The PDK used here is IHP SG13G2 with a modified .lib file: the timing, capacitance and power values were changed, while the .lef, .gds and wire RC files are unchanged. All results below are for the modified .lib, and differ from what the original PDK gives.

## config.mk

```make
export PLATFORM = ihp-sg13g2
export DESIGN_NAME = qdec_qp_fsm_flat
export DESIGN_NICKNAME = d
export VERILOG_FILES = /design/src/rtl/qdec_qp_fsm_if.sv /design/src/rtl/qdec_qp_fsm.sv /design/src/flat_wrapper.sv
export SDC_FILE = /design/constraint.sdc
export NUM_CORES = 1
export LEC_CHECK = 0
export BUFFER_PORTS_ARGS = -buffer_cell sg13g2_buf_4
export CAP_MARGIN = 20
export CELL_PAD_IN_SITES_DETAIL_PLACEMENT = 0
export CELL_PAD_IN_SITES_GLOBAL_PLACEMENT = 2
export CORE_MARGIN = 20
export CORE_UTILIZATION = 40
export DETAILED_ROUTE_END_ITERATION = 10
export LIB_FILES = /design/modified/sg13g2_stdcell_typ_1p20V_25C.lib
export PLACE_DENSITY = 0.89
export SLEW_MARGIN = 20
export SYNTH_ARGS = -nofsm -noshare
export SYNTH_HDL_FRONTEND = slang
export SYNTH_SLANG_ARGS = --single-unit
```

## constraint.sdc

```tcl
create_clock -name clk -period 4.4 [get_ports clk]
set_clock_uncertainty 0.05 [all_clocks]
set_input_delay 0.44 -clock clk [delete_from_list [all_inputs] [get_ports clk]]
set_output_delay 0.44 -clock clk [all_outputs]
set_load 0.1 [all_outputs]
```

## src/rtl/qdec_qp_fsm_if.sv

```systemverilog
// Bin request/response channel between a syntax sub-FSM (master) and the shared
// CABAC arithmetic decoder (slave).
interface qdec_qp_fsm_if #(
    parameter int CTX_AW = 10
) ();
    logic [CTX_AW-1:0] ctx_addr;
    logic              dec_run;
    logic              EPMode;
    logic              dec_rdy;
    logic              ruiBin;
    logic              ruiBin_vld;

    modport master (
        output ctx_addr, dec_run, EPMode,
        input  dec_rdy, ruiBin, ruiBin_vld
    );

    modport slave (
        input  ctx_addr, dec_run, EPMode,
        output dec_rdy, ruiBin, ruiBin_vld
    );
endinterface

```

## src/rtl/qdec_qp_fsm.sv

```systemverilog
// CU-level QP syntax decoder: cu_qp_delta_abs/sign (TR + EG0) and, when built with
// QDEC_CHROMA_QP_OFFSET_EN, cu_chroma_qp_offset_flag/idx.
module qdec_qp_fsm #(
    parameter int CTX_AW        = 10,
    parameter int CTX_DQP       = 0,
    parameter int CTX_CQP_FLAG  = 2,
    parameter int CTX_CQP_IDX   = 3,
    parameter int EG_MAX_PREFIX = 6,
    parameter int DQP_W         = 8
) (
    input  logic             clk,
    input  logic             rst_n,
    input  logic             qp_start,
    input  logic             dqp_en,
    input  logic             cqp_en,
    input  logic [2:0]       cqp_len_m1,
    qdec_qp_fsm_if.master    bus,
    output logic [DQP_W-1:0] cu_qp_delta_val,
    output logic             cu_chroma_qp_offset_flag,
    output logic [2:0]       cu_chroma_qp_offset_idx,
    output logic             qp_err,
    output logic             qp_done_intr
);
    localparam int NW = $clog2(EG_MAX_PREFIX + 1);

    typedef enum logic [2:0] {
        IDLE     = 3'd0,
        DQP_PFX  = 3'd1,
        DQP_EGP  = 3'd2,
        DQP_EGS  = 3'd3,
        DQP_SIGN = 3'd4,
`ifdef QDEC_CHROMA_QP_OFFSET_EN
        CQP_FLAG = 3'd5,
        CQP_IDX  = 3'd6,
`endif
        DONE     = 3'd7
    } state_t;

    state_t            state;
    logic              pending;
    logic [2:0]        prefix;
    logic [NW-1:0]     n;
    logic [NW-1:0]     k;
    logic [DQP_W-1:0]  abs_val;
    state_t            chroma_exit;
    state_t            start_next;
    logic [CTX_AW-1:0] req_ctx;
    logic              req_ep;

`ifdef QDEC_CHROMA_QP_OFFSET_EN
    logic       cqp_en_r;
    logic [2:0] cqp_len_r;

    assign chroma_exit = cqp_en_r ? CQP_FLAG : DONE;
    assign start_next  = dqp_en ? DQP_PFX : (cqp_en ? CQP_FLAG : DONE);
`else
    logic unused_cqp;

    assign unused_cqp               = ^{cqp_en, cqp_len_m1};
    assign chroma_exit              = DONE;
    assign start_next               = dqp_en ? DQP_PFX : DONE;
    assign cu_chroma_qp_offset_flag = 1'b0;
    assign cu_chroma_qp_offset_idx  = 3'd0;
`endif

    // Bypass bins carry no context; ctx_addr reads 0 for them.
    always_comb begin
        req_ep  = 1'b1;
        req_ctx = '0;
        case (state)
            DQP_PFX: begin
                req_ep  = 1'b0;
                req_ctx = (prefix == 3'd0) ? CTX_AW'(CTX_DQP) : CTX_AW'(CTX_DQP + 1);
            end
`ifdef QDEC_CHROMA_QP_OFFSET_EN
            CQP_FLAG: begin
                req_ep  = 1'b0;
                req_ctx = CTX_AW'(CTX_CQP_FLAG);
            end
            CQP_IDX: begin
                req_ep  = 1'b0;
                req_ctx = CTX_AW'(CTX_CQP_IDX);
            end
`endif
            default: ;
        endcase
    end

    always_ff @(posedge clk) begin
        if (!rst_n) begin
            state           <= IDLE;
            pending         <= 1'b0;
            prefix          <= 3'd0;
            n               <= '0;
            k               <= '0;
            abs_val         <= '0;
            bus.dec_run     <= 1'b0;
            bus.ctx_addr    <= '0;
            bus.EPMode      <= 1'b0;
            cu_qp_delta_val <= '0;
            qp_err          <= 1'b0;
            qp_done_intr    <= 1'b0;
`ifdef QDEC_CHROMA_QP_OFFSET_EN
            cqp_en_r                 <= 1'b0;
            cqp_len_r                <= 3'd0;
            cu_chroma_qp_offset_flag <= 1'b0;
            cu_chroma_qp_offset_idx  <= 3'd0;
`endif
        end else begin
            bus.dec_run  <= 1'b0;
            qp_done_intr <= 1'b0;
            if (state == IDLE) begin
                if (qp_start) begin
                    state           <= start_next;
                    pending         <= 1'b0;
                    prefix          <= 3'd0;
                    n               <= '0;
                    k               <= '0;
                    abs_val         <= '0;
                    cu_qp_delta_val <= '0;
                    qp_err          <= 1'b0;
`ifdef QDEC_CHROMA_QP_OFFSET_EN
                    cqp_en_r                 <= cqp_en;
                    cqp_len_r                <= cqp_len_m1;
                    cu_chroma_qp_offset_flag <= 1'b0;
                    cu_chroma_qp_offset_idx  <= 3'd0;
`endif
                end
            end else if (state == DONE) begin
                qp_done_intr <= 1'b1;
                state        <= IDLE;
            end else if (!pending) begin
                if (bus.dec_rdy) begin
                    bus.dec_run  <= 1'b1;
                    bus.ctx_addr <= req_ctx;
                    bus.EPMode   <= req_ep;
                    pending      <= 1'b1;
                end
            end else if (bus.ruiBin_vld) begin
                pending <= 1'b0;
                case (state)
                    DQP_PFX: begin
                        if (bus.ruiBin) begin
                            prefix <= prefix + 3'd1;
                            if (prefix == 3'd4) state <= DQP_EGP;
                        end else if (prefix != 3'd0) begin
                            abs_val <= DQP_W'(prefix);
                            state   <= DQP_SIGN;
                        end else begin
                            state <= chroma_exit;
                        end
                    end
                    DQP_EGP: begin
                        if (bus.ruiBin) begin
                            n <= n + NW'(1);
                            if (n == NW'(EG_MAX_PREFIX - 1)) begin
                                qp_err <= 1'b1;
                                state  <= DONE;
                            end
                        end else begin
                            // 5 + (1<<n) - 1, suffix bits are added in DQP_EGS
                            abs_val <= DQP_W'(4) + (DQP_W'(1) << n);
                            k       <= '0;
                            state   <= (n == '0) ? DQP_SIGN : DQP_EGS;
                        end
                    end
                    DQP_EGS: begin
                        abs_val <= abs_val + (DQP_W'(bus.ruiBin) << (n - k - NW'(1)));
                        k       <= k + NW'(1);
                        if (k == n - NW'(1)) state <= DQP_SIGN;
                    end
                    DQP_SIGN: begin
                        cu_qp_delta_val <= bus.ruiBin ? (DQP_W'(0) - abs_val) : abs_val;
                        state           <= chroma_exit;
                    end
`ifdef QDEC_CHROMA_QP_OFFSET_EN
                    CQP_FLAG: begin
                        cu_chroma_qp_offset_flag <= bus.ruiBin;
                        state <= (bus.ruiBin && cqp_len_r != 3'd0) ? CQP_IDX : DONE;
                    end
                    CQP_IDX: begin
                        if (bus.ruiBin) begin
                            cu_chroma_qp_offset_idx <= cu_chroma_qp_offset_idx + 3'd1;
                            if (cu_chroma_qp_offset_idx + 3'd1 == cqp_len_r) state <= DONE;
                        end else begin
                            state <= DONE;
                        end
                    end
`endif
                    default: state <= IDLE;
                endcase
            end
        end
    end
endmodule

```

## src/flat_wrapper.sv

```systemverilog
// flat-port wrapper written by rule: the top's interface ports become plain ports
module qdec_qp_fsm_flat 
#(
    parameter int CTX_AW        = 10,
    parameter int CTX_DQP       = 0,
    parameter int CTX_CQP_FLAG  = 2,
    parameter int CTX_CQP_IDX   = 3,
    parameter int EG_MAX_PREFIX = 6,
    parameter int DQP_W         = 8
)
  (clk, rst_n, qp_start, dqp_en, cqp_en, cqp_len_m1, cu_qp_delta_val, cu_chroma_qp_offset_flag, cu_chroma_qp_offset_idx, qp_err, qp_done_intr, bus_ctx_addr, bus_dec_run, bus_EPMode, bus_dec_rdy, bus_ruiBin, bus_ruiBin_vld);
  qdec_qp_fsm_if #(.CTX_AW(CTX_AW)) bus_i ();
  input  logic clk;
  input  logic rst_n;
  input  logic qp_start;
  input  logic dqp_en;
  input  logic cqp_en;
  input  logic [2:0] cqp_len_m1;
  output logic [DQP_W-1:0] cu_qp_delta_val;
  output logic cu_chroma_qp_offset_flag;
  output logic [2:0] cu_chroma_qp_offset_idx;
  output logic qp_err;
  output logic qp_done_intr;
  output wire logic [$bits(bus_i.ctx_addr)-1:0] bus_ctx_addr;
  output wire logic [$bits(bus_i.dec_run)-1:0] bus_dec_run;
  output wire logic [$bits(bus_i.EPMode)-1:0] bus_EPMode;
  input wire logic [$bits(bus_i.dec_rdy)-1:0] bus_dec_rdy;
  input wire logic [$bits(bus_i.ruiBin)-1:0] bus_ruiBin;
  input wire logic [$bits(bus_i.ruiBin_vld)-1:0] bus_ruiBin_vld;
  assign bus_ctx_addr = bus_i.ctx_addr;
  assign bus_dec_run = bus_i.dec_run;
  assign bus_EPMode = bus_i.EPMode;
  assign bus_i.dec_rdy = bus_dec_rdy;
  assign bus_i.ruiBin = bus_ruiBin;
  assign bus_i.ruiBin_vld = bus_ruiBin_vld;
  qdec_qp_fsm #(.CTX_AW(CTX_AW), .CTX_DQP(CTX_DQP), .CTX_CQP_FLAG(CTX_CQP_FLAG), .CTX_CQP_IDX(CTX_CQP_IDX), .EG_MAX_PREFIX(EG_MAX_PREFIX), .DQP_W(DQP_W)) u_core (.clk(clk), .rst_n(rst_n), .qp_start(qp_start), .dqp_en(dqp_en), .cqp_en(cqp_en), .cqp_len_m1(cqp_len_m1), .bus(bus_i), .cu_qp_delta_val(cu_qp_delta_val), .cu_chroma_qp_offset_flag(cu_chroma_qp_offset_flag), .cu_chroma_qp_offset_idx(cu_chroma_qp_offset_idx), .qp_err(qp_err), .qp_done_intr(qp_done_intr));
endmodule
```

## ihp-sg13g2_excerpts/config.mk

```make
# Excerpt of ihp-sg13g2/config.mk
# The design's config.mk overrides what is set with ?=.
export DONT_USE_CELLS += \
sg13g2_lgcp_1 \
sg13g2_sighold \
sg13g2_slgcp_1 \
sg13g2_dfrbp_2
export MIN_ROUTING_LAYER    ?= Metal2
export MAX_ROUTING_LAYER    ?= Metal5
```

## ihp-sg13g2_excerpts/tech.lef

```lef
# Excerpt of ihp-sg13g2/lef/sg13g2_tech.lef
LAYER Metal2
  TYPE ROUTING ;
  DIRECTION VERTICAL ;
  PITCH 0.48 ;
  WIDTH 0.20 ;
END Metal2
LAYER Metal3
  TYPE ROUTING ;
  DIRECTION HORIZONTAL ;
  PITCH 0.42 ;
  WIDTH 0.20 ;
END Metal3
LAYER Metal4
  TYPE ROUTING ;
  DIRECTION VERTICAL ;
  PITCH 0.48 ;
  WIDTH 0.20 ;
END Metal4
LAYER Metal5
  TYPE ROUTING ;
  DIRECTION HORIZONTAL ;
  PITCH 0.42 ;
  WIDTH 0.20 ;
END Metal5
# Excerpt of ihp-sg13g2/lef/sg13g2_stdcell.lef
SITE CoreSite
  CLASS CORE ;
  SIZE 0.48 BY 3.78 ;
END CoreSite
```

## ihp-sg13g2_excerpts/setRC.tcl

```tcl
# Excerpt of ihp-sg13g2/setRC.tcl
# kohm/um and pF/um, for estimates until the routed wires are extracted.
set_layer_rc -layer Metal2 -resistance 2.53519E-03 -capacitance 1.69121E-04
set_layer_rc -layer Metal3 -resistance 1.54329E-03 -capacitance 1.82832E-04
set_layer_rc -layer Metal4 -resistance 6.31424E-04 -capacitance 1.66454E-04
set_layer_rc -layer Metal5 -resistance 6.84051E-04 -capacitance 8.57431E-05
set_wire_rc -signal -resistance 2.07259E-03 -capacitance 1.73072E-04
set_wire_rc -clock -resistance 2.48603E-03 -capacitance 1.44812E-04
```

## ihp-sg13g2_excerpts/modified/cells.lib

```liberty
/* Modified .lib (not the original IHP SG13G2 values) */
/* An excerpt, not the whole library; the values are the modified ones that the flow read. Cells:
   for some kinds of gate, the type with the most total area after synthesis of run 1. It also
   covers part of the worst setup path after layout of run 1. Delay tables are given for some arcs
   of that path, cut to the rows and columns near its slews and loads. Of an arc's conditions, only
   those that set its delay on the path are kept. The other tables are samples, cut to their first
   index points. Other cells, attributes and tables are omitted. */
/* /design/modified/sg13g2_stdcell_typ_1p20V_25C.lib (modified) */
library (sg13g2_stdcell_typ_1p20V_25C) {
  delay_model : table_lookup;
  capacitive_load_unit (1,pf);
  leakage_power_unit : "1pW";
  time_unit : "1ns";
  voltage_unit : "1V";
  nom_voltage : 1.2;
  power_lut_template (POWER_7x7ds1) {
    variable_1 : input_transition_time;
    variable_2 : total_output_net_capacitance;
  }
  lu_table_template (TIMING_DELAY_7x7ds1) {
    variable_1 : input_net_transition;
    variable_2 : total_output_net_capacitance;
  }
  power_lut_template (passive_POWER_7x1ds1) {
    variable_1 : input_transition_time;
  }
  cell (sg13g2_a21oi_1) {
    area : 9.072;
    cell_leakage_power : 81.2787;
    pin (Y) {
      direction : "output";
      function : "!((A1*A2)+B1)";
    }
    pin (A1) {
      direction : "input";
      capacitance : 0.00301392;
      rise_capacitance : 0.00298592;
      fall_capacitance : 0.00304192;
    }
    pin (A2) {
      direction : "input";
      capacitance : 0.00304949;
      rise_capacitance : 0.00309582;
      fall_capacitance : 0.00300316;
    }
    pin (B1) {
      direction : "input";
      capacitance : 0.00287829;
      rise_capacitance : 0.0029488;
      fall_capacitance : 0.00280779;
    }
  }
  cell (sg13g2_a21oi_2) {
    area : 14.5152;
    pin (Y) {
      direction : "output";
      function : "!((A1*A2)+B1)";
      timing () {
        related_pin : "A1";
        timing_sense : negative_unate;
        timing_type : combinational;
        cell_fall (TIMING_DELAY_7x7ds1) {
          index_1 ("0.0966, 0.174");
          index_2 ("0.001, 0.0468");
          values ( \
            "0.0866645, 0.238898", \
            "0.109705, 0.288985" \
          );
        }
      }
    }
    pin (A1) {
      direction : "input";
      capacitance : 0.00581304;
      rise_capacitance : 0.00575811;
      fall_capacitance : 0.00586796;
    }
    pin (A2) {
      direction : "input";
      capacitance : 0.00608028;
      rise_capacitance : 0.00617136;
      fall_capacitance : 0.0059892;
    }
    pin (B1) {
      direction : "input";
      capacitance : 0.00564011;
      rise_capacitance : 0.00578165;
      fall_capacitance : 0.00549856;
    }
  }
  cell (sg13g2_a221oi_1) {
    area : 14.5152;
    pin (Y) {
      direction : "output";
      function : "!((A1*A2)+(B1*B2)+C1)";
      timing () {
        related_pin : "A2";
        timing_sense : negative_unate;
        timing_type : combinational;
        when : "(A1 * B1 * !B2 * !C1)";
        cell_rise (TIMING_DELAY_7x7ds1) {
          index_1 ("0.0186, 0.0966");
          index_2 ("0.001, 0.0234");
          values ( \
            "0.161325, 0.432859", \
            "0.202488, 0.475732" \
          );
        }
      }
    }
    pin (A1) {
      direction : "input";
      capacitance : 0.00296655;
      rise_capacitance : 0.00294125;
      fall_capacitance : 0.00299185;
    }
    pin (A2) {
      direction : "input";
      capacitance : 0.00300247;
      rise_capacitance : 0.00305076;
      fall_capacitance : 0.00295419;
    }
    pin (B1) {
      direction : "input";
      capacitance : 0.00292453;
      rise_capacitance : 0.00291621;
      fall_capacitance : 0.00293285;
    }
    pin (B2) {
      direction : "input";
      capacitance : 0.00302059;
      rise_capacitance : 0.00308525;
      fall_capacitance : 0.00295594;
    }
    pin (C1) {
      direction : "input";
      capacitance : 0.0028559;
      rise_capacitance : 0.00293337;
      fall_capacitance : 0.00277843;
    }
  }
  cell (sg13g2_and2_1) {
    area : 9.072;
    cell_leakage_power : 90.8226;
    pin (X) {
      direction : "output";
      function : "(A*B)";
    }
    pin (A) {
      direction : "input";
      capacitance : 0.00216118;
      rise_capacitance : 0.00216271;
      fall_capacitance : 0.00215963;
    }
    pin (B) {
      direction : "input";
      capacitance : 0.0021557;
      rise_capacitance : 0.00220107;
      fall_capacitance : 0.00211033;
    }
  }
  cell (sg13g2_and4_1) {
    area : 14.5152;
    pin (X) {
      direction : "output";
      function : "(A*B*C*D)";
      timing () {
        related_pin : "C";
        timing_sense : positive_unate;
        timing_type : combinational;
        cell_rise (TIMING_DELAY_7x7ds1) {
          index_1 ("0.174, 0.3294");
          index_2 ("0.001, 0.0234");
          values ( \
            "0.183705, 0.267511", \
            "0.217336, 0.304268" \
          );
        }
      }
    }
    pin (A) {
      direction : "input";
      capacitance : 0.0020143;
      rise_capacitance : 0.00200294;
      fall_capacitance : 0.00202567;
    }
    pin (B) {
      direction : "input";
      capacitance : 0.00212142;
      rise_capacitance : 0.00215072;
      fall_capacitance : 0.00209211;
    }
    pin (C) {
      direction : "input";
      capacitance : 0.00211751;
      rise_capacitance : 0.00215472;
      fall_capacitance : 0.0020803;
    }
    pin (D) {
      direction : "input";
      capacitance : 0.00212428;
      rise_capacitance : 0.00216951;
      fall_capacitance : 0.00207903;
    }
  }
  cell (sg13g2_buf_1) {
    area : 7.2576;
    cell_leakage_power : 100.388;
    pin (X) {
      direction : "output";
      function : "A";
      timing () {
        related_pin : "A";
        timing_sense : positive_unate;
        timing_type : combinational;
        cell_fall (TIMING_DELAY_7x7ds1) {
          index_1 ("0.0186, 0.0966, 0.174, 0.3294");
          index_2 ("0.039, 0.0648");
          values ( \
            "0.207022, 0.290244", \
            "0.256773, 0.340061", \
            "0.287857, 0.371367", \
            "0.33285, 0.416453" \
          );
        }
      }
    }
    pin (A) {
      direction : "input";
      capacitance : 0.00190125;
      rise_capacitance : 0.00192589;
      fall_capacitance : 0.0018766;
    }
  }
  cell (sg13g2_dfrbpq_1) {
    area : 48.9888;
    cell_leakage_power : 275.679;
    pin (Q) {
      direction : "output";
      function : "IQ";
      timing () {
        related_pin : "CLK";
        timing_sense : non_unate;
        timing_type : rising_edge;
        cell_fall (TIMING_DELAY_7x7ds1) {
          index_1 ("0.0186, 0.0966, 0.174");
          index_2 ("0.0234, 0.039");
          values ( \
            "0.305312, 0.355847", \
            "0.360405, 0.41114", \
            "0.397276, 0.447956" \
          );
        }
      }
    }
    pin (CLK) {
      direction : "input";
      capacitance : 0.0026035;
      rise_capacitance : 0.00279119;
      fall_capacitance : 0.00238453;
      internal_power () {
        rise_power (passive_POWER_7x1ds1) {
          index_1 ("0.0186, 0.0966");
          values ( \
            "0.0163493, 0.0157775" \
          );
        }
      }
    }
    pin (D) {
      direction : "input";
      capacitance : 0.00133444;
      rise_capacitance : 0.00132496;
      fall_capacitance : 0.00134394;
    }
    pin (RESET_B) {
      direction : "input";
      capacitance : 0.00478146;
      rise_capacitance : 0.00479079;
      fall_capacitance : 0.00477368;
    }
    ff (IQ,IQN) {
      clear : "RESET_B'";
      clocked_on : "CLK";
      next_state : "D";
    }
  }
  cell (sg13g2_inv_1) {
    area : 5.4432;
    cell_leakage_power : 68.6735;
    pin (Y) {
      direction : "output";
      function : "!(A)";
      timing () {
        related_pin : "A";
        timing_sense : negative_unate;
        timing_type : combinational;
        cell_rise (TIMING_DELAY_7x7ds1) {
          index_1 ("0.174, 0.3294");
          index_2 ("0.001, 0.0234");
          values ( \
            "0.0647917, 0.210949", \
            "0.0804995, 0.279144" \
          );
        }
      }
    }
    pin (A) {
      direction : "input";
      capacitance : 0.00246601;
      rise_capacitance : 0.00251051;
      fall_capacitance : 0.00242151;
    }
  }
  cell (sg13g2_mux2_2) {
    area : 19.9584;
    cell_leakage_power : 188.668;
    pin (X) {
      direction : "output";
      function : "(!S*A0)+(S*A1)";
      timing () {
        related_pin : "S";
        timing_sense : negative_unate;
        timing_type : combinational;
        when : "(A0 * !A1)";
        cell_fall (TIMING_DELAY_7x7ds1) {
          index_1 ("0.174, 0.3294");
          index_2 ("0.001, 0.0468");
          values ( \
            "0.191015, 0.261016", \
            "0.218287, 0.288248" \
          );
        }
      }
    }
    pin (A0) {
      direction : "input";
      capacitance : 0.00205134;
      rise_capacitance : 0.00208055;
      fall_capacitance : 0.00202212;
    }
    pin (A1) {
      direction : "input";
      capacitance : 0.0021277;
      rise_capacitance : 0.00215701;
      fall_capacitance : 0.00209839;
    }
    pin (S) {
      direction : "input";
      capacitance : 0.00373121;
      rise_capacitance : 0.00376556;
      fall_capacitance : 0.00369686;
    }
  }
  cell (sg13g2_nand2_1) {
    area : 7.2576;
    cell_leakage_power : 49.5598;
    pin (Y) {
      direction : "output";
      function : "!(A*B)";
      timing () {
        related_pin : "A";
        timing_sense : negative_unate;
        timing_type : combinational;
        cell_rise (TIMING_DELAY_7x7ds1) {
          index_1 ("0.0186, 0.0966, 0.174");
          index_2 ("0.001, 0.0234, 0.039");
          values ( \
            "0.0181744, 0.0694882, 0.104077", \
            "0.0349645, 0.10361, 0.139433", \
            "0.0433434, 0.130646, 0.170747" \
          );
        }
      }
    }
    pin (A) {
      direction : "input";
      capacitance : 0.00274163;
      rise_capacitance : 0.00278126;
      fall_capacitance : 0.00270201;
    }
    pin (B) {
      direction : "input";
      capacitance : 0.00282921;
      rise_capacitance : 0.00294123;
      fall_capacitance : 0.00271719;
    }
  }
  cell (sg13g2_nor2_1) {
    area : 7.2576;
    cell_leakage_power : 62.1926;
    pin (Y) {
      direction : "output";
      function : "!(A+B)";
      timing () {
        related_pin : "A";
        timing_sense : negative_unate;
        timing_type : combinational;
        cell_rise (TIMING_DELAY_7x7ds1) {
          index_1 ("0.0186, 0.0966, 0.174");
          index_2 ("0.001, 0.0234, 0.039");
          values ( \
            "0.0406895, 0.167729, 0.254815", \
            "0.0636423, 0.197919, 0.285297", \
            "0.076114, 0.22426, 0.312753" \
          );
        }
      }
      internal_power () {
        related_pin : "B";
        rise_power (POWER_7x7ds1) {
          index_1 ("0.0186, 0.0966, 0.174");
          index_2 ("0.001, 0.0234, 0.039");
          values ( \
            "0.00283408, 0.00336417, 0.00336735", \
            "0.00272824, 0.0030428, 0.00308786", \
            "0.00292375, 0.00301473, 0.00303889" \
          );
        }
      }
    }
    pin (A) {
      direction : "input";
      capacitance : 0.00261498;
      rise_capacitance : 0.00259047;
      fall_capacitance : 0.00263949;
    }
    pin (B) {
      direction : "input";
      capacitance : 0.00251039;
      rise_capacitance : 0.00257378;
      fall_capacitance : 0.00244699;
    }
  }
  cell (sg13g2_o21ai_1) {
    area : 9.072;
    cell_leakage_power : 84.8488;
    pin (Y) {
      direction : "output";
      function : "!((A1+A2)*B1)";
      timing () {
        related_pin : "A1";
        timing_sense : negative_unate;
        timing_type : combinational;
        cell_rise (TIMING_DELAY_7x7ds1) {
          index_1 ("0.0186, 0.0966, 0.174");
          index_2 ("0.001, 0.0234, 0.039");
          values ( \
            "0.0614942, 0.205737, 0.304505", \
            "0.0877204, 0.235549, 0.334578", \
            "0.104773, 0.261064, 0.360455" \
          );
        }
      }
      internal_power () {
        related_pin : "B1";
        rise_power (POWER_7x7ds1) {
          index_1 ("0.0186, 0.0966");
          index_2 ("0.001, 0.0234");
          values ( \
            "0.00157079, 0.00204713", \
            "0.00142854, 0.00182821" \
          );
        }
      }
    }
    pin (A1) {
      direction : "input";
      capacitance : 0.00354013;
      rise_capacitance : 0.00363739;
      fall_capacitance : 0.00344287;
    }
    pin (A2) {
      direction : "input";
      capacitance : 0.00350763;
      rise_capacitance : 0.00370392;
      fall_capacitance : 0.00331134;
    }
    pin (B1) {
      direction : "input";
      capacitance : 0.00337011;
      rise_capacitance : 0.0034646;
      fall_capacitance : 0.00327562;
    }
  }
  cell (sg13g2_or2_2) {
    area : 10.8864;
    cell_leakage_power : 121.046;
    pin (X) {
      direction : "output";
      function : "(A+B)";
      timing () {
        related_pin : "A";
        timing_sense : positive_unate;
        timing_type : combinational;
        cell_rise (TIMING_DELAY_7x7ds1) {
          index_1 ("0.0186, 0.0966, 0.174");
          index_2 ("0.001, 0.0468, 0.078");
          values ( \
            "0.0792271, 0.164443, 0.216391", \
            "0.128665, 0.214795, 0.266723", \
            "0.162437, 0.251117, 0.30296" \
          );
        }
      }
    }
    pin (A) {
      direction : "input";
      capacitance : 0.00260346;
      rise_capacitance : 0.00259103;
      fall_capacitance : 0.00261589;
    }
    pin (B) {
      direction : "input";
      capacitance : 0.00242065;
      rise_capacitance : 0.00247619;
      fall_capacitance : 0.00236509;
    }
  }
  cell (sg13g2_tiehi) {
    area : 7.2576;
    cell_leakage_power : 58.6468;
    pin (L_HI) {
      direction : "output";
      function : "1";
    }
  }
  cell (sg13g2_xnor2_1) {
    area : 14.5152;
    cell_leakage_power : 109.07;
    pin (Y) {
      direction : "output";
      function : "!(A^B)";
      timing () {
        related_pin : "A";
        timing_sense : non_unate;
        timing_type : combinational;
        cell_rise (TIMING_DELAY_7x7ds1) {
          index_1 ("0.0186, 0.0966, 0.174");
          index_2 ("0.001, 0.0234");
          values ( \
            "0.0587478, 0.201328", \
            "0.0884928, 0.23607", \
            "0.106971, 0.266076" \
          );
        }
      }
    }
    pin (A) {
      direction : "input";
      capacitance : 0.00590288;
      rise_capacitance : 0.00593773;
      fall_capacitance : 0.00586803;
    }
    pin (B) {
      direction : "input";
      capacitance : 0.00534273;
      rise_capacitance : 0.00536509;
      fall_capacitance : 0.00532036;
    }
  }
}
```

Results with the modified .lib:
# After elaboration in Yosys (flattened, before gate mapping)
# Cells that the tools add are included.
[classes]
n_addsub = 9
eq_ne = 16
shifts = 2
mux = 65
n_bitwise = 4
n_reduce_logical = 26
[op_table]
columns = ["op", "count"]
rows = [
  ["$mux 8", 14],
  ["$mux 3", 30],
  ["$pmux 8 s3", 1],
  ["$reduce_and 6->1", 4],
  ["$mux 1", 16],
  ["$reduce_bool 2->1", 7],
  ["$eq 3x3->1 const B", 4],
  ["$pmux 3 s4", 1],
  ["$reduce_bool 3->1", 4],
  ["$mux 10", 1],
  ["$ne 5x2->1 const B", 2],
  ["$add 3x1->3 const B", 3],
  ["$logic_not 3->1", 3],
  ["$add 4x8->8 const A", 1],
  ["$add 8x8->8", 1],
  ["$reduce_and 8->1", 1],
  ["$shl 1x3->8", 1],
  ["$shl 1x3->8 const A", 1],
  ["$sub 1x8->8 const A", 1],
  ["$reduce_and 7->1", 1],
  ["$eq 3x2->1 const B", 2],
  ["$ne 3x2->1 const B", 2],
  ["$pmux 3 s2", 1],
  ["$sub 3x1->3 const B", 2],
  ["other kinds (15)", 18],
]
[word_totals]
register_bits = 43
in_bits = 11
output_inout_bits = 26
word_cells = 134

# Logic depth before layout (Yosys ltp)
# Gate-level depths: netlist of run 1.
[depth]
depth_word = 9
depth_mapped = 10
depth_no_buf = 8

# Least setup slack after synthesis of run 1
# Ideal clock, no wire load.
[synth_timing]
path_type = "register to register"
startpoint = "register u_core.n[2]"
endpoint = "register u_core.abs_val[6]"
setup_ps = 216
t_arrival_ps = 1732
slack_ps = 2402
stages_incl_launch_ff = 11
path_buffers = 2
path_cell_list = "dfrbpq_1 -> buf_16 -> xor2_1 -> a21oi_2 -> a22oi_1 -> buf_8 -> o21ai_1 -> o21ai_1 -> and4_1 -> a21oi_2 -> a221oi_1"
[synth_between]
elab_chain_len = 9
word_cells_on_any_way = 12
cone_classes = "4 x add/sub; 2 x shift; 6 x mux"
[synth_lines]
columns = ["item", "line", "rtl"]
rows = [
  ["start, declared", "qdec_qp_fsm.sv:42", "logic [NW-1:0] n;"],
  ["start signal, assigned", "qdec_qp_fsm.sv:155", "n <= n + NW'(1);"],
  ["$sub 3x3->3", "qdec_qp_fsm.sv:168", "abs_val <= abs_val + (DQP_W'(bus.ruiBin) << (n - k - NW'(1)));"],
  ["$sub 3x1->3", "qdec_qp_fsm.sv:168", ""],
  ["$shl 1x3->8", "qdec_qp_fsm.sv:168", ""],
  ["$add 8x8->8", "qdec_qp_fsm.sv:168", ""],
  ["$pmux 8 s3 (*)", "qdec_qp_fsm.sv:141", "case (state)"],
  ["$mux 8 (*)", "qdec_qp_fsm.sv:139", "end else if (bus.ruiBin_vld) begin"],
  ["$mux 8 (*)", "qdec_qp_fsm.sv:132", "end else if (!pending) begin"],
  ["$mux 8 (*)", "qdec_qp_fsm.sv:129", "end else if (state == DONE) begin"],
  ["$mux 8 (*)", "qdec_qp_fsm.sv:112", "if (state == IDLE) begin"],
  ["end signal, assigned", "qdec_qp_fsm.sv:147", "abs_val <= DQP_W'(prefix);"],
  ["end signal, assigned", "qdec_qp_fsm.sv:162", "abs_val <= DQP_W'(4) + (DQP_W'(1) << n);"],
  ["end signal, assigned", "qdec_qp_fsm.sv:168", ""],
  ["end, declared", "qdec_qp_fsm.sv:44", "logic [DQP_W-1:0] abs_val;"],
]
# Mark *: on every way between the ends. The rest lies on a longest branch, timed or not. The select of a mux whose other input is x is not followed.
# A chain may end at the register's enable or synchronous reset.

# Worst setup path after layout of run 1
[layout_timing]
startpoint = "register u_core.n[1]"
endpoint = "register u_core.abs_val[6]"
# Same word-level chain as after synthesis.

# The excerpt's cells in the synthesized netlist of run 1
[synth_cell_usage]
columns = ["cell", "count", "area_um2"]
rows = [
  ["dfrbpq_1", 34, 1665.6],
  ["nor2_1", 52, 377.4],
  ["o21ai_1", 39, 353.8],
  ["a21oi_1", 29, 263.1],
  ["buf_1", 32, 232.2],
  ["nand2_1", 32, 232.2],
  ["xnor2_1", 13, 188.7],
  ["a221oi_1", 6, 87.1],
  ["mux2_2", 4, 79.8],
  ["inv_1", 13, 70.8],
  ["a21oi_2", 3, 43.5],
  ["and2_1", 4, 36.3],
  ["and4_1", 2, 29.0],
  ["or2_2", 2, 21.8],
  ["tiehi", 1, 7.3],
  ["other types (20)", 124, 1467.2],
  ["all cells", 390, 5155.9],
]

# Worst setup path after layout of run 1, arc by arc
# With extracted wires. A load is pins plus wire; the timer also models wire resistance, so a delay can differ from the table's value at that load.
[layout_path_start]
path_type = "register to register"
launch_clock_arrival_ns = 0.3341
[layout_path_arcs]
columns = ["cell", "pins", "edge_in_out", "input_wire_delay_ns", "in_slew_ns", "fanout", "load_pF", "cell_delay_ns"]
rows = [
  ["dfrbpq_1", "CLK->Q", "rise->fall", 0.0000, 0.0566, 8, 0.0304, 0.3545],
  ["buf_1", "A->X", "fall->fall", 0.0003, 0.1440, 8, 0.0414, 0.2832],
  ["inv_1", "A->Y", "fall->rise", 0.0003, 0.1934, 4, 0.0193, 0.1916],
  ["a21oi_2", "A1->Y", "rise->fall", 0.0001, 0.1627, 2, 0.0074, 0.1307],
  ["a22oi_1", "B1->Y", "fall->rise", 0.0000, 0.0871, 7, 0.0303, 0.3544],
  ["buf_1", "A->X", "rise->rise", 0.0006, 0.3822, 8, 0.0337, 0.3467],
  ["mux2_2", "S->X", "rise->fall", 0.0002, 0.2097, 1, 0.0041, 0.2021],
  ["a22oi_1", "B1->Y", "fall->rise", 0.0000, 0.0343, 4, 0.0177, 0.2209],
  ["and4_1", "C->X", "rise->rise", 0.0004, 0.2494, 1, 0.0076, 0.2253],
  ["a21oi_2", "B1->Y", "rise->fall", 0.0001, 0.0587, 1, 0.0057, 0.0503],
  ["a221oi_1", "A2->Y", "fall->rise", 0.0001, 0.0644, 1, 0.0029, 0.2089],
]
[layout_capture]
t_arrival_ns = 2.9049
required_time_ns = 4.4738
slack_ns = 1.5689

Results with the modified .lib:
==> impl_metrics.csv, run 1 <==
group,metric,value,unit
synthesis,ys_warn_count,1,
clocking,cts-root-buf,"buf_4",
worst_setup_path,worstSetupPathType,"reg2reg",
status,status,"completed",
global_routing,grt_pass1_vias,2847,
synthesis,postSynthCellCount,390,
finish,layout_common_cells,"nor2_1, o21ai_1, dfrbpq_1, tiehi, nand2_1",
route,wl_per_cell,23.7,µm
sta,fin_tns_setup,0,ps
route,firstDrtPassIters,6,
placed_design,portBuffers,19,
sta,slew-limit-headroom,0.836,
finish,antenna_cells,0,
clocking,clk_pin_slew_worst_paths,60,ps
finish,multiInputGateArea,2930,µm²
die,die-area,23600,µm²
synthesis,ys_types,35,
finish,mostFrequentLayoutCell,"nor2_1",
finish,utilization,0.456,
finish,syn2layout_area_growth,9.92,%
finish,nFillCells,813,
global_routing,grt_overflow,0,
die,tapCellCount,0,
pwr,p_per_area,238,nW/µm²
synthesis,yosysSeqAreaShare,0.323,
die,chipWidth,154,µm
route,drtAntennaViolNets,0,
die,start_util,0.415,
clocking,cts_sinks,34,
placed_design,dp_hpwl,8440,µm
die,coreArea,12400,µm²
global_routing,grt_antenna_before_repair,0,
run,maxCapViolCount,0,
synthesis,synth.area.top_cells,"dfrbpq_1, nor2_1, o21ai_1",
finish,layout.nets,463,
worst_setup_path,critPathLaunchType,"flip-flop",
die,io_pins,37,
route,dr_total_vias,2733,
placed_design,routabilityCongestion,0.500,
worst_setup_path,cp.arrival,2900,ps
clocking,cts_resized,0,
worst_setup_path,crit_fanout,8,
clocking,cts_tree,"built",
die,chipHeight,154,µm
sta,drv_fanout,0,
route,drc,0,
clocking,cts_buffers,9,
sta,tightest_slew,410,ps
worst_setup_path,slowest_stage,"dfrbpq_1",
worst_setup_path,crit_chain,"buf_1 > inv_1 > a21oi_2 > a22oi_1 > buf_1 > mux2_2 > a22oi_1 > and4_1 > a21oi_2 > a221oi_1",
worst_setup_path,crit_buf_inv,3,
global_routing,grt_max_degree,9,
global_routing,grt_pass1_wl,17800,µm
worst_setup_path,end_kind,"flip-flop",
clocking,ctsHoldBuffers,0,
finish,drive_gt1_frac,0.0899,
synthesis,yosysTopAreaCellShare,0.323,
clocking,postCtsSetupBuffers,0,
worst_setup_path,cp_top_family,"compound AO/OA/AOI/OAI gates",
route,drt_iter0_drc,133,
synthesis,netlist_area,5160,µm²
die,rows,29,
global_routing,grt_util_all_layers,0.0651,
sta,layout_min_cycle_time,2830,ps
worst_setup_path,max_stage_delay,350,ps
sta,slew_violations,0,
sta,rsz0062_at_grt,"false",
synthesis,synth_top_cell_by_area,"dfrbpq_1",
clocking,h-tree-depth,3,
route,post_drt_via_cell_ratio,5.99,
pwr,leakage,416,nW
sta,finalHoldViolCount,0,
synthesis,syn_area_per_cell,13.2,µm²
sta,fin_crit_sh,0.643,
pwr,irDropWorstVdd,0.00222,V
route,wirelength,10800,µm
synthesis,synth_seq_cells,34,
worst_setup_path,required,4470,ps
clocking,insertion_delay,340,ps
clocking,cts_buffer_depth,2,
min_path,hold_class,"in2reg",
finish,seq_area,1670,µm²
sta,fmax,353,MHz
sta,finalSetupViolations,0,
==> state kept, by name, indices dropped and copies added (netlist names) <==
signal	count
u_core.abs_val	8
u_core.cu_qp_delta_val	8
u_core.k	3
u_core.n	3
u_core.prefix	3
u_core.state	3
u_core.bus.EPMode	1
u_core.bus.ctx_addr	1
u_core.bus.dec_run	1
u_core.pending	1
u_core.qp_done_intr	1
u_core.qp_err	1
==> Yosys cell counts <==
master / n
mux2_1: 4
or2_1: 2
nor2_1: 52
nor4_1: 6
inv_1: 13
a221oi_1: 6
a21oi_2: 3
a22oi_1: 17
nand3_1: 8
nand3b_1: 11
buf_1: 32
nand2b_1: 12
buf_16: 1
inv_2: 3
buf_8: 7
nor3_1: 18
a21oi_1: 29
and4_1: 2
mux2_2: 4
tiehi: 1
xor2_1: 9
o21ai_1: 39
a21o_1: 5
and2_1: 4
buf_4: 1
xnor2_1: 13
or3_1: 1
nand4_1: 3
nand2_1: 32
dfrbpq_1: 34
tielo: 1
nor2b_1: 12
and3_1: 2
nand2b_2: 1
or2_2: 2
==> stage by stage <==
stage | power (W) | cell area (µm²) | hold slack [ps] | instances | worst slack (ps)
after detailed placement | 0.00120 | 5500 | 340 | 441 | 1610
after global placement | 0.00120 | 5500 | 339 | 441 | 1710
after CTS | 0.00135 | 5670 | 277 | 456 | 1580
after floorplan | 0.00111 | 5480 | 352 | 435 | 2400
final | 0.00135 | 5670 | 288 | 456 | 1570
after global routing | 0.00142 | 5670 | 260 | 456 | 1330
==> tightest hold or removal path, cell delays in order <==
cell and delay, ps:
buf_4 130, nand2_1 40, nor2_1 30
==> path summary, 6_finish.rpt <==
check / end / from / slack (ps) / cells after the start
setup / recovery: u_core.abs_val[6]$_SDFFE_PN0P_ / u_core.n[1]$_SDFFE_PN0P_ / 1570 / 10
setup reg to reg: u_core.abs_val[6]$_SDFFE_PN0P_ / u_core.n[1]$_SDFFE_PN0P_ / 1570 / 10
hold / removal: u_core.bus.dec_run$_SDFF_PP0_ / rst_n / 290 / 3
hold reg to reg: u_core.qp_err$_SDFFE_PN0P_ / u_core.qp_err$_SDFFE_PN0P_ / 360 / 2
==> report_power, final <==
group | switching (W) | internal (W)
logic | 0.000297 | 0.000171
clock network | 0.0000775 | 0.0000747
registers | 0.0000277 | 0.000699
==> cell families (layout without fill, tap and decap cells) <==
group,after synthesis,after routing,share of synthesized area
AO/OA/AOI/OAI,99,99,0.193
AND/OR/NAND/NOR,168,168,0.283
flip-flops,34,34,0.323
other,2,47,0.00282
buffers and inverters,57,78,0.107
XOR/XNOR,22,22,0.0619
multiplexers,8,8,0.0296
==> cell type report <==
class | instances | share of cell area
multi-input combinational | 297 | 0.516
sequential | 34 | 0.294
timing repair buffer | 47 | 0.0845
tie | 47 | 0.0602
clock buffer | 9 | 0.0230
inverter | 16 | 0.0163
clock inverter | 6 | 0.00576
==> routing by layer <==
metal / up-vias / global-route usage / routed length [µm]
Metal1: 1430 / - / -
Metal2: 1242 / 0.161 / 5400
Metal3: 61 / 0.106 / 5040
Metal4: 0 / 0 / 375
Metal5: - / 0 / 0
No activity file was read; power rests on OpenSTA's default activity.
==> run 2: changes to the inputs <==
- CORE_UTILIZATION: 40 -> 34
- PLACE_DENSITY: 0.89 -> 0.81
- clock period: 4.4 -> 2.3 ns (I/O delays scaled with it)
Results with the modified .lib:
==> impl_metrics.csv, run 2 (same netlist as run 1, synthesis figures left out) <==
group,metric,value,unit
clocking,insertion_delay,340,ps
finish,mostFrequentLayoutCell,"nor2_1",
sta,fmax,465,MHz
clocking,cts_buffer_depth,2,
worst_setup_path,cp.arrival,2230,ps
die,tapCellCount,0,
clocking,cts_tree,"built",
finish,multiInputGateArea,2930,µm²
global_routing,grt_pass1_wl,17700,µm
sta,slew_violations,0,
sta,fin_tns_setup,0,ps
pwr,p_per_area,451,nW/µm²
route,wl_per_cell,23.7,µm
clocking,cts_sinks,34,
clocking,clk_pin_slew_worst_paths,60,ps
sta,layout_min_cycle_time,2150,ps
placed_design,place_inst,449,
global_routing,grt_max_degree,9,
die,die-area,26600,µm²
finish,reg.largest.list,"u_core.abs_val (8), u_core.cu_qp_delta_val (8)",
global_routing,grt_antenna_before_repair,0,
placed_design,place_ws,96.6,ps
finish,final_cell_count_no_fill,467,
route,dr_total_vias,2731,
sta,finalSetupViolations,0,
die,io_pins,37,
min_path,hold_class,"in2reg",
worst_setup_path,end_kind,"flip-flop",
status,status,"completed",
finish,antenna_cells,0,
route,drtAntennaViolNets,0,
finish,drive_gt1_frac,0.101,
clocking,h-tree-depth,3,
worst_setup_path,required,2380,ps
global_routing,grt_pass1_vias,2843,
die,rows,31,
sta,fin_crit_sh,0.936,
sta,finalHoldViolCount,0,
sta,tightest_slew,376,ps
route,wirelength,11100,µm
global_routing,grt_util_all_layers,0.0588,
clocking,cts_buffers,9,
run,maxCapViolCount,0,
placed_design,portBuffers,19,
sta,worst_slack,148,ps
placed_design,dp_hpwl,8720,µm
placed_design,routabilityCongestion,0.504,
route,drt_iter0_drc,195,
sta,drv_fanout,0,
route,post_drt_via_cell_ratio,5.85,
sta,rsz0062_at_grt,"false",
clocking,cts-root-buf,"buf_4",
finish,seq_area,1670,µm²
finish,layout.nets,474,
die,coreArea,14400,µm²
global_routing,grt_overflow,0,
route,drc,0,
sta,timing.hold.ws,95.5,ps
finish,syn2layout_area_growth,11.7,%
die,chipHeight,163,µm
clocking,ctsHoldBuffers,0,
route,firstDrtPassIters,5,
worst_setup_path,worstSetupPathType,"reg2reg",
worst_setup_path,critPathLaunchType,"flip-flop",
finish,nFillCells,978,
sta,slew-limit-headroom,0.850,
pwr,leakage,532,nW
die,chipWidth,163,µm
pwr,irDropWorstVdd,0.00314,V
die,start_util,0.358,
worst_setup_path,crit_fanout,5,
finish,layout_common_cells,"nor2_1, o21ai_1, buf_1, tiehi",
-- run 2: changes by cell type in the layout (fill, tap and decap cells not counted), sizes merged --
cell,delta
buf,+11
-- run 2: worst max-delay path: stages (launching register included) --
cell	delay [ps]
dfrbpq_1	350
xor2_1	220
a21oi_2	90
a22oi_1	210
buf_1	190
mux2_2	170
a22oi_1	200
and4_1	210
a21oi_2	50
a221oi_1	200
-- run 2: timing repair --
action                                  4_1_cts  5_1_grt
setup buffers                                 0        3
gates resized for setup                       0        6
endpoints found under the setup margin        0        4
-- run 2: stage by stage --
stage / utilization / cell area (µm²) / total power (W)
6_report: 0.400 / 5760 / 0.00260
5_1_grt: 0.400 / 5760 / 0.00274
4_1_cts: 0.398 / 5730 / 0.00260
3_5_place_dp: 0.386 / 5560 / 0.00232
3_3_place_gp: 0.386 / 5560 / 0.00232
2_1_floorplan: - / 5480 / 0.00212
-- run 2: metal layers --
layer | wire length (µm) | track usage | vias to the layer above
Metal1 | - | - | 1456
Metal2 | 5730 | 0.146 | 1247
Metal3 | 5110 | 0.0955 | 25
Metal4 | 207 | 0 | 3
Metal5 | 12 | 0 | -
-- run 2: layout make-up --
type	instances	share of cell area
Timing Repair Buffer	58	0.0980
Sequential cell	34	0.290
Inverter	16	0.0164
Tie cell	47	0.0592
Multi-Input combinational cell	297	0.508
Clock inverter	6	0.00567
Clock buffer	9	0.0227
-- run 2: final timing paths --
kind	slack [ps]	endpoint	cells after the start	start
worst max-delay path	150	u_core.abs_val[6]$_SDFFE_PN0P_	9	u_core.k[2]$_SDFFE_PN0P_
worst min-delay path	100	u_core.bus.dec_run$_SDFF_PP0_	3	rst_n
worst max register to register	150	u_core.abs_val[6]$_SDFFE_PN0P_	9	u_core.k[2]$_SDFFE_PN0P_
worst min register to register	360	u_core.qp_err$_SDFFE_PN0P_	2	u_core.qp_err$_SDFFE_PN0P_
-- run 2: power breakdown --
part / total [W] / internal (W) / switching [W]
clock: 0.000289 / 0.000143 / 0.000145
sequential: 0.00140 / 0.00134 / 0.0000590
combinational: 0.000910 / 0.000342 / 0.000568
total: 0.00260 / 0.00182 / 0.000772
==> run 3: changes to the inputs <==
- CORE_ASPECT_RATIO: not set -> 2
Results with the modified .lib:
==> impl_metrics.csv, run 3 (same netlist as run 1, synthesis figures left out) <==
group,metric,value,unit
status,status,"completed",
clocking,clk_pin_slew_worst_paths,40,ps
global_routing,use_metal3,0.0712,
route,post_drt_via_cell_ratio,6.10,
route,drc,0,
sta,slew-limit-headroom,0.806,
finish,antenna_cells,0,
worst_setup_path,end_kind,"flip-flop",
global_routing,grt_util_all_layers,0.0625,
sta,drv_fanout,0,
route,drtAntennaViolNets,0,
min_path,holdPathStages,3,
die,rows,45,
min_path,hold_start,"rst_n",
pwr,p_per_area,474,nW/µm²
finish,layout.nets,480,
worst_setup_path,r2r_slack,140,ps
sta,timing.hold.ws,167,ps
sta,finalHoldViolCount,0,
placed_design,portBuffers,19,
route,wl_per_cell,25.3,µm
clocking,insertion_delay,260,ps
die,coreArea,14800,µm²
finish,nFillCells,1021,
global_routing,grt-busiest-layer,"Metal2",
min_path,hold_class,"in2reg",
placed_design,dp_hpwl,9840,µm
global_routing,metal4_usage,0.00501,
pwr,irDropWorstVdd,0.00295,V
global_routing,grtUsagemetal2,0.189,
finish,layout_common_cells,"nor2_1, buf_1, o21ai_1, tiehi",
sta,fmax,462,MHz
route,firstDrtPassIters,7,
finish,drive_gt1_frac,0.101,
sta,tightest_slew,486,ps
finish,mostFrequentLayoutCell,"nor2_1",
die,chipWidth,127,µm
die,chipHeight,214,µm
clocking,cts_tree,"built",
worst_setup_path,required,2280,ps
worst_setup_path,r2r_cells,9,
sta,fin_crit_sh,0.941,
route,dr_total_vias,2886,
clocking,cts_buffer_depth,2,
die,tapCellCount,0,
sta,slew_violations,0,
clocking,cts-root-buf,"buf_8",
finish,syn2layout_area_growth,14.4,%
global_routing,grt_antenna_before_repair,0,
die,start_util,0.349,
min_path,hold_end,"u_core.bus.dec_run$_SDFF_PP0_",
sta,layout_min_cycle_time,2160,ps
pwr,design_power_total,0.00280,W
worst_setup_path,worstSetupPathType,"reg2reg",
die,io_pins,37,
global_routing,grt_pass1_vias,2671,
clocking,cts_sinks,34,
sta,rsz0062_at_grt,"false",
worst_setup_path,cp.arrival,2150,ps
placed_design,routabilityCongestion,0.493,
sta,finalSetupViolations,0,
clocking,h-tree-depth,3,
finish,reg.largest.list,"u_core.abs_val (8), u_core.cu_qp_delta_val (8)",
worst_setup_path,critPathLaunchType,"flip-flop",
global_routing,grt_pass1_wl,18100,µm
run,maxCapViolCount,0,
route,wirelength,12000,µm
worst_setup_path,reg2reg_from,"u_core.k[2]$_SDFFE_PN0P_",
worst_setup_path,crit_fanout,6,
global_routing,grt_max_degree,9,
route,drt_iter0_drc,242,
die,die-area,27200,µm²
pwr,leakage,549,nW
clocking,cts_buffers,9,
global_routing,grt_overflow,0,
worst_setup_path,regToRegEndpoint,"u_core.abs_val[6]$_SDFFE_PN0P_",
==> run 3: metrics by stage <==
step / area (µm²) / setup TNS [ps] / instances / worst slack, ps / util
global route: 5900 / 0 / 473 / 0.832 / 0.399
floorplan: 5480 / 0 / 435 / 302 / -
CTS: 5850 / 0 / 469 / 63.8 / 0.396
global placement: 5580 / 0 / 452 / 42.8 / 0.378
finish: 5900 / 0 / 473 / 135 / 0.399
detailed placement: 5580 / -9.74 / 452 / -9.74 / 0.378
==> run 3: final cells by class <==
class | instances | area [µm²] | share of cell area
repair buffers | 64 | 626 | 0.106
clock buffers | 9 | 212 | 0.0360
inverters | 16 | 92.5 | 0.0157
tie cells | 47 | 341 | 0.0578
clock inverters | 6 | 32.7 | 0.00554
flip-flops and latches | 34 | 1670 | 0.283
multi-input cells | 297 | 2930 | 0.496
==> run 3: power by group <==
part           internal (W)  switching, W
Clock              0.000276      0.000176
Sequential          0.00134     0.0000514
Combinational      0.000350      0.000600
==> run 3: metal layers <==
| metal | wire, µm | part of all wire | vias to the layer above |
|---|---|---|---|
| Metal1 | - | - | 1466 |
| Metal2 | 7160 | 0.60 | 1301 |
| Metal3 | 3830 | 0.32 | 115 |
| Metal4 | 992 | 0.083 | 4 |
| Metal5 | 4 | 0.00033 | - |
==> run 3: how the worst max path moves through the flow <==
stage / startpoint / endpoint / slack [ps] / cells after the start
CTS: u_core.n[1]$_SDFFE_PN0P_ / u_core.abs_val[6]$_SDFFE_PN0P_ / 60 / 8
global placement: u_core.k[2]$_SDFFE_PN0P_ / u_core.abs_val[5]$_SDFFE_PN0P_ / 40 / 8
floorplan: u_core.n[2]$_SDFFE_PN0P_ / u_core.abs_val[6]$_SDFFE_PN0P_ / 300 / 10
detailed placement: u_core.k[2]$_SDFFE_PN0P_ / u_core.abs_val[6]$_SDFFE_PN0P_ / -10 / 8
global route: u_core.k[0]$_SDFFE_PN0P_ / u_core.abs_val[6]$_SDFFE_PN0P_ / 0.8 / 9
finish: u_core.k[2]$_SDFFE_PN0P_ / u_core.abs_val[6]$_SDFFE_PN0P_ / 140 / 9
==> run 3: critical path, stage by stage, from the launching register on <==
cell and delay [ps]:
dfrbpq_1 340, xor2_1 210, a21oi_2 80, a22oi_1 160, buf_8 180, mux2_2 160, a22oi_1 250, and4_1 230
a21oi_2 50, a221oi_1 220
==> run 3: what timing repair did <==
item                                    CTS  global route
setup buffers                             2             4
gates resized for setup                   0             7
hold buffers                              0             0
endpoints found under the setup margin    2             3
gates cloned                              0             0
pin swaps                                 1             7
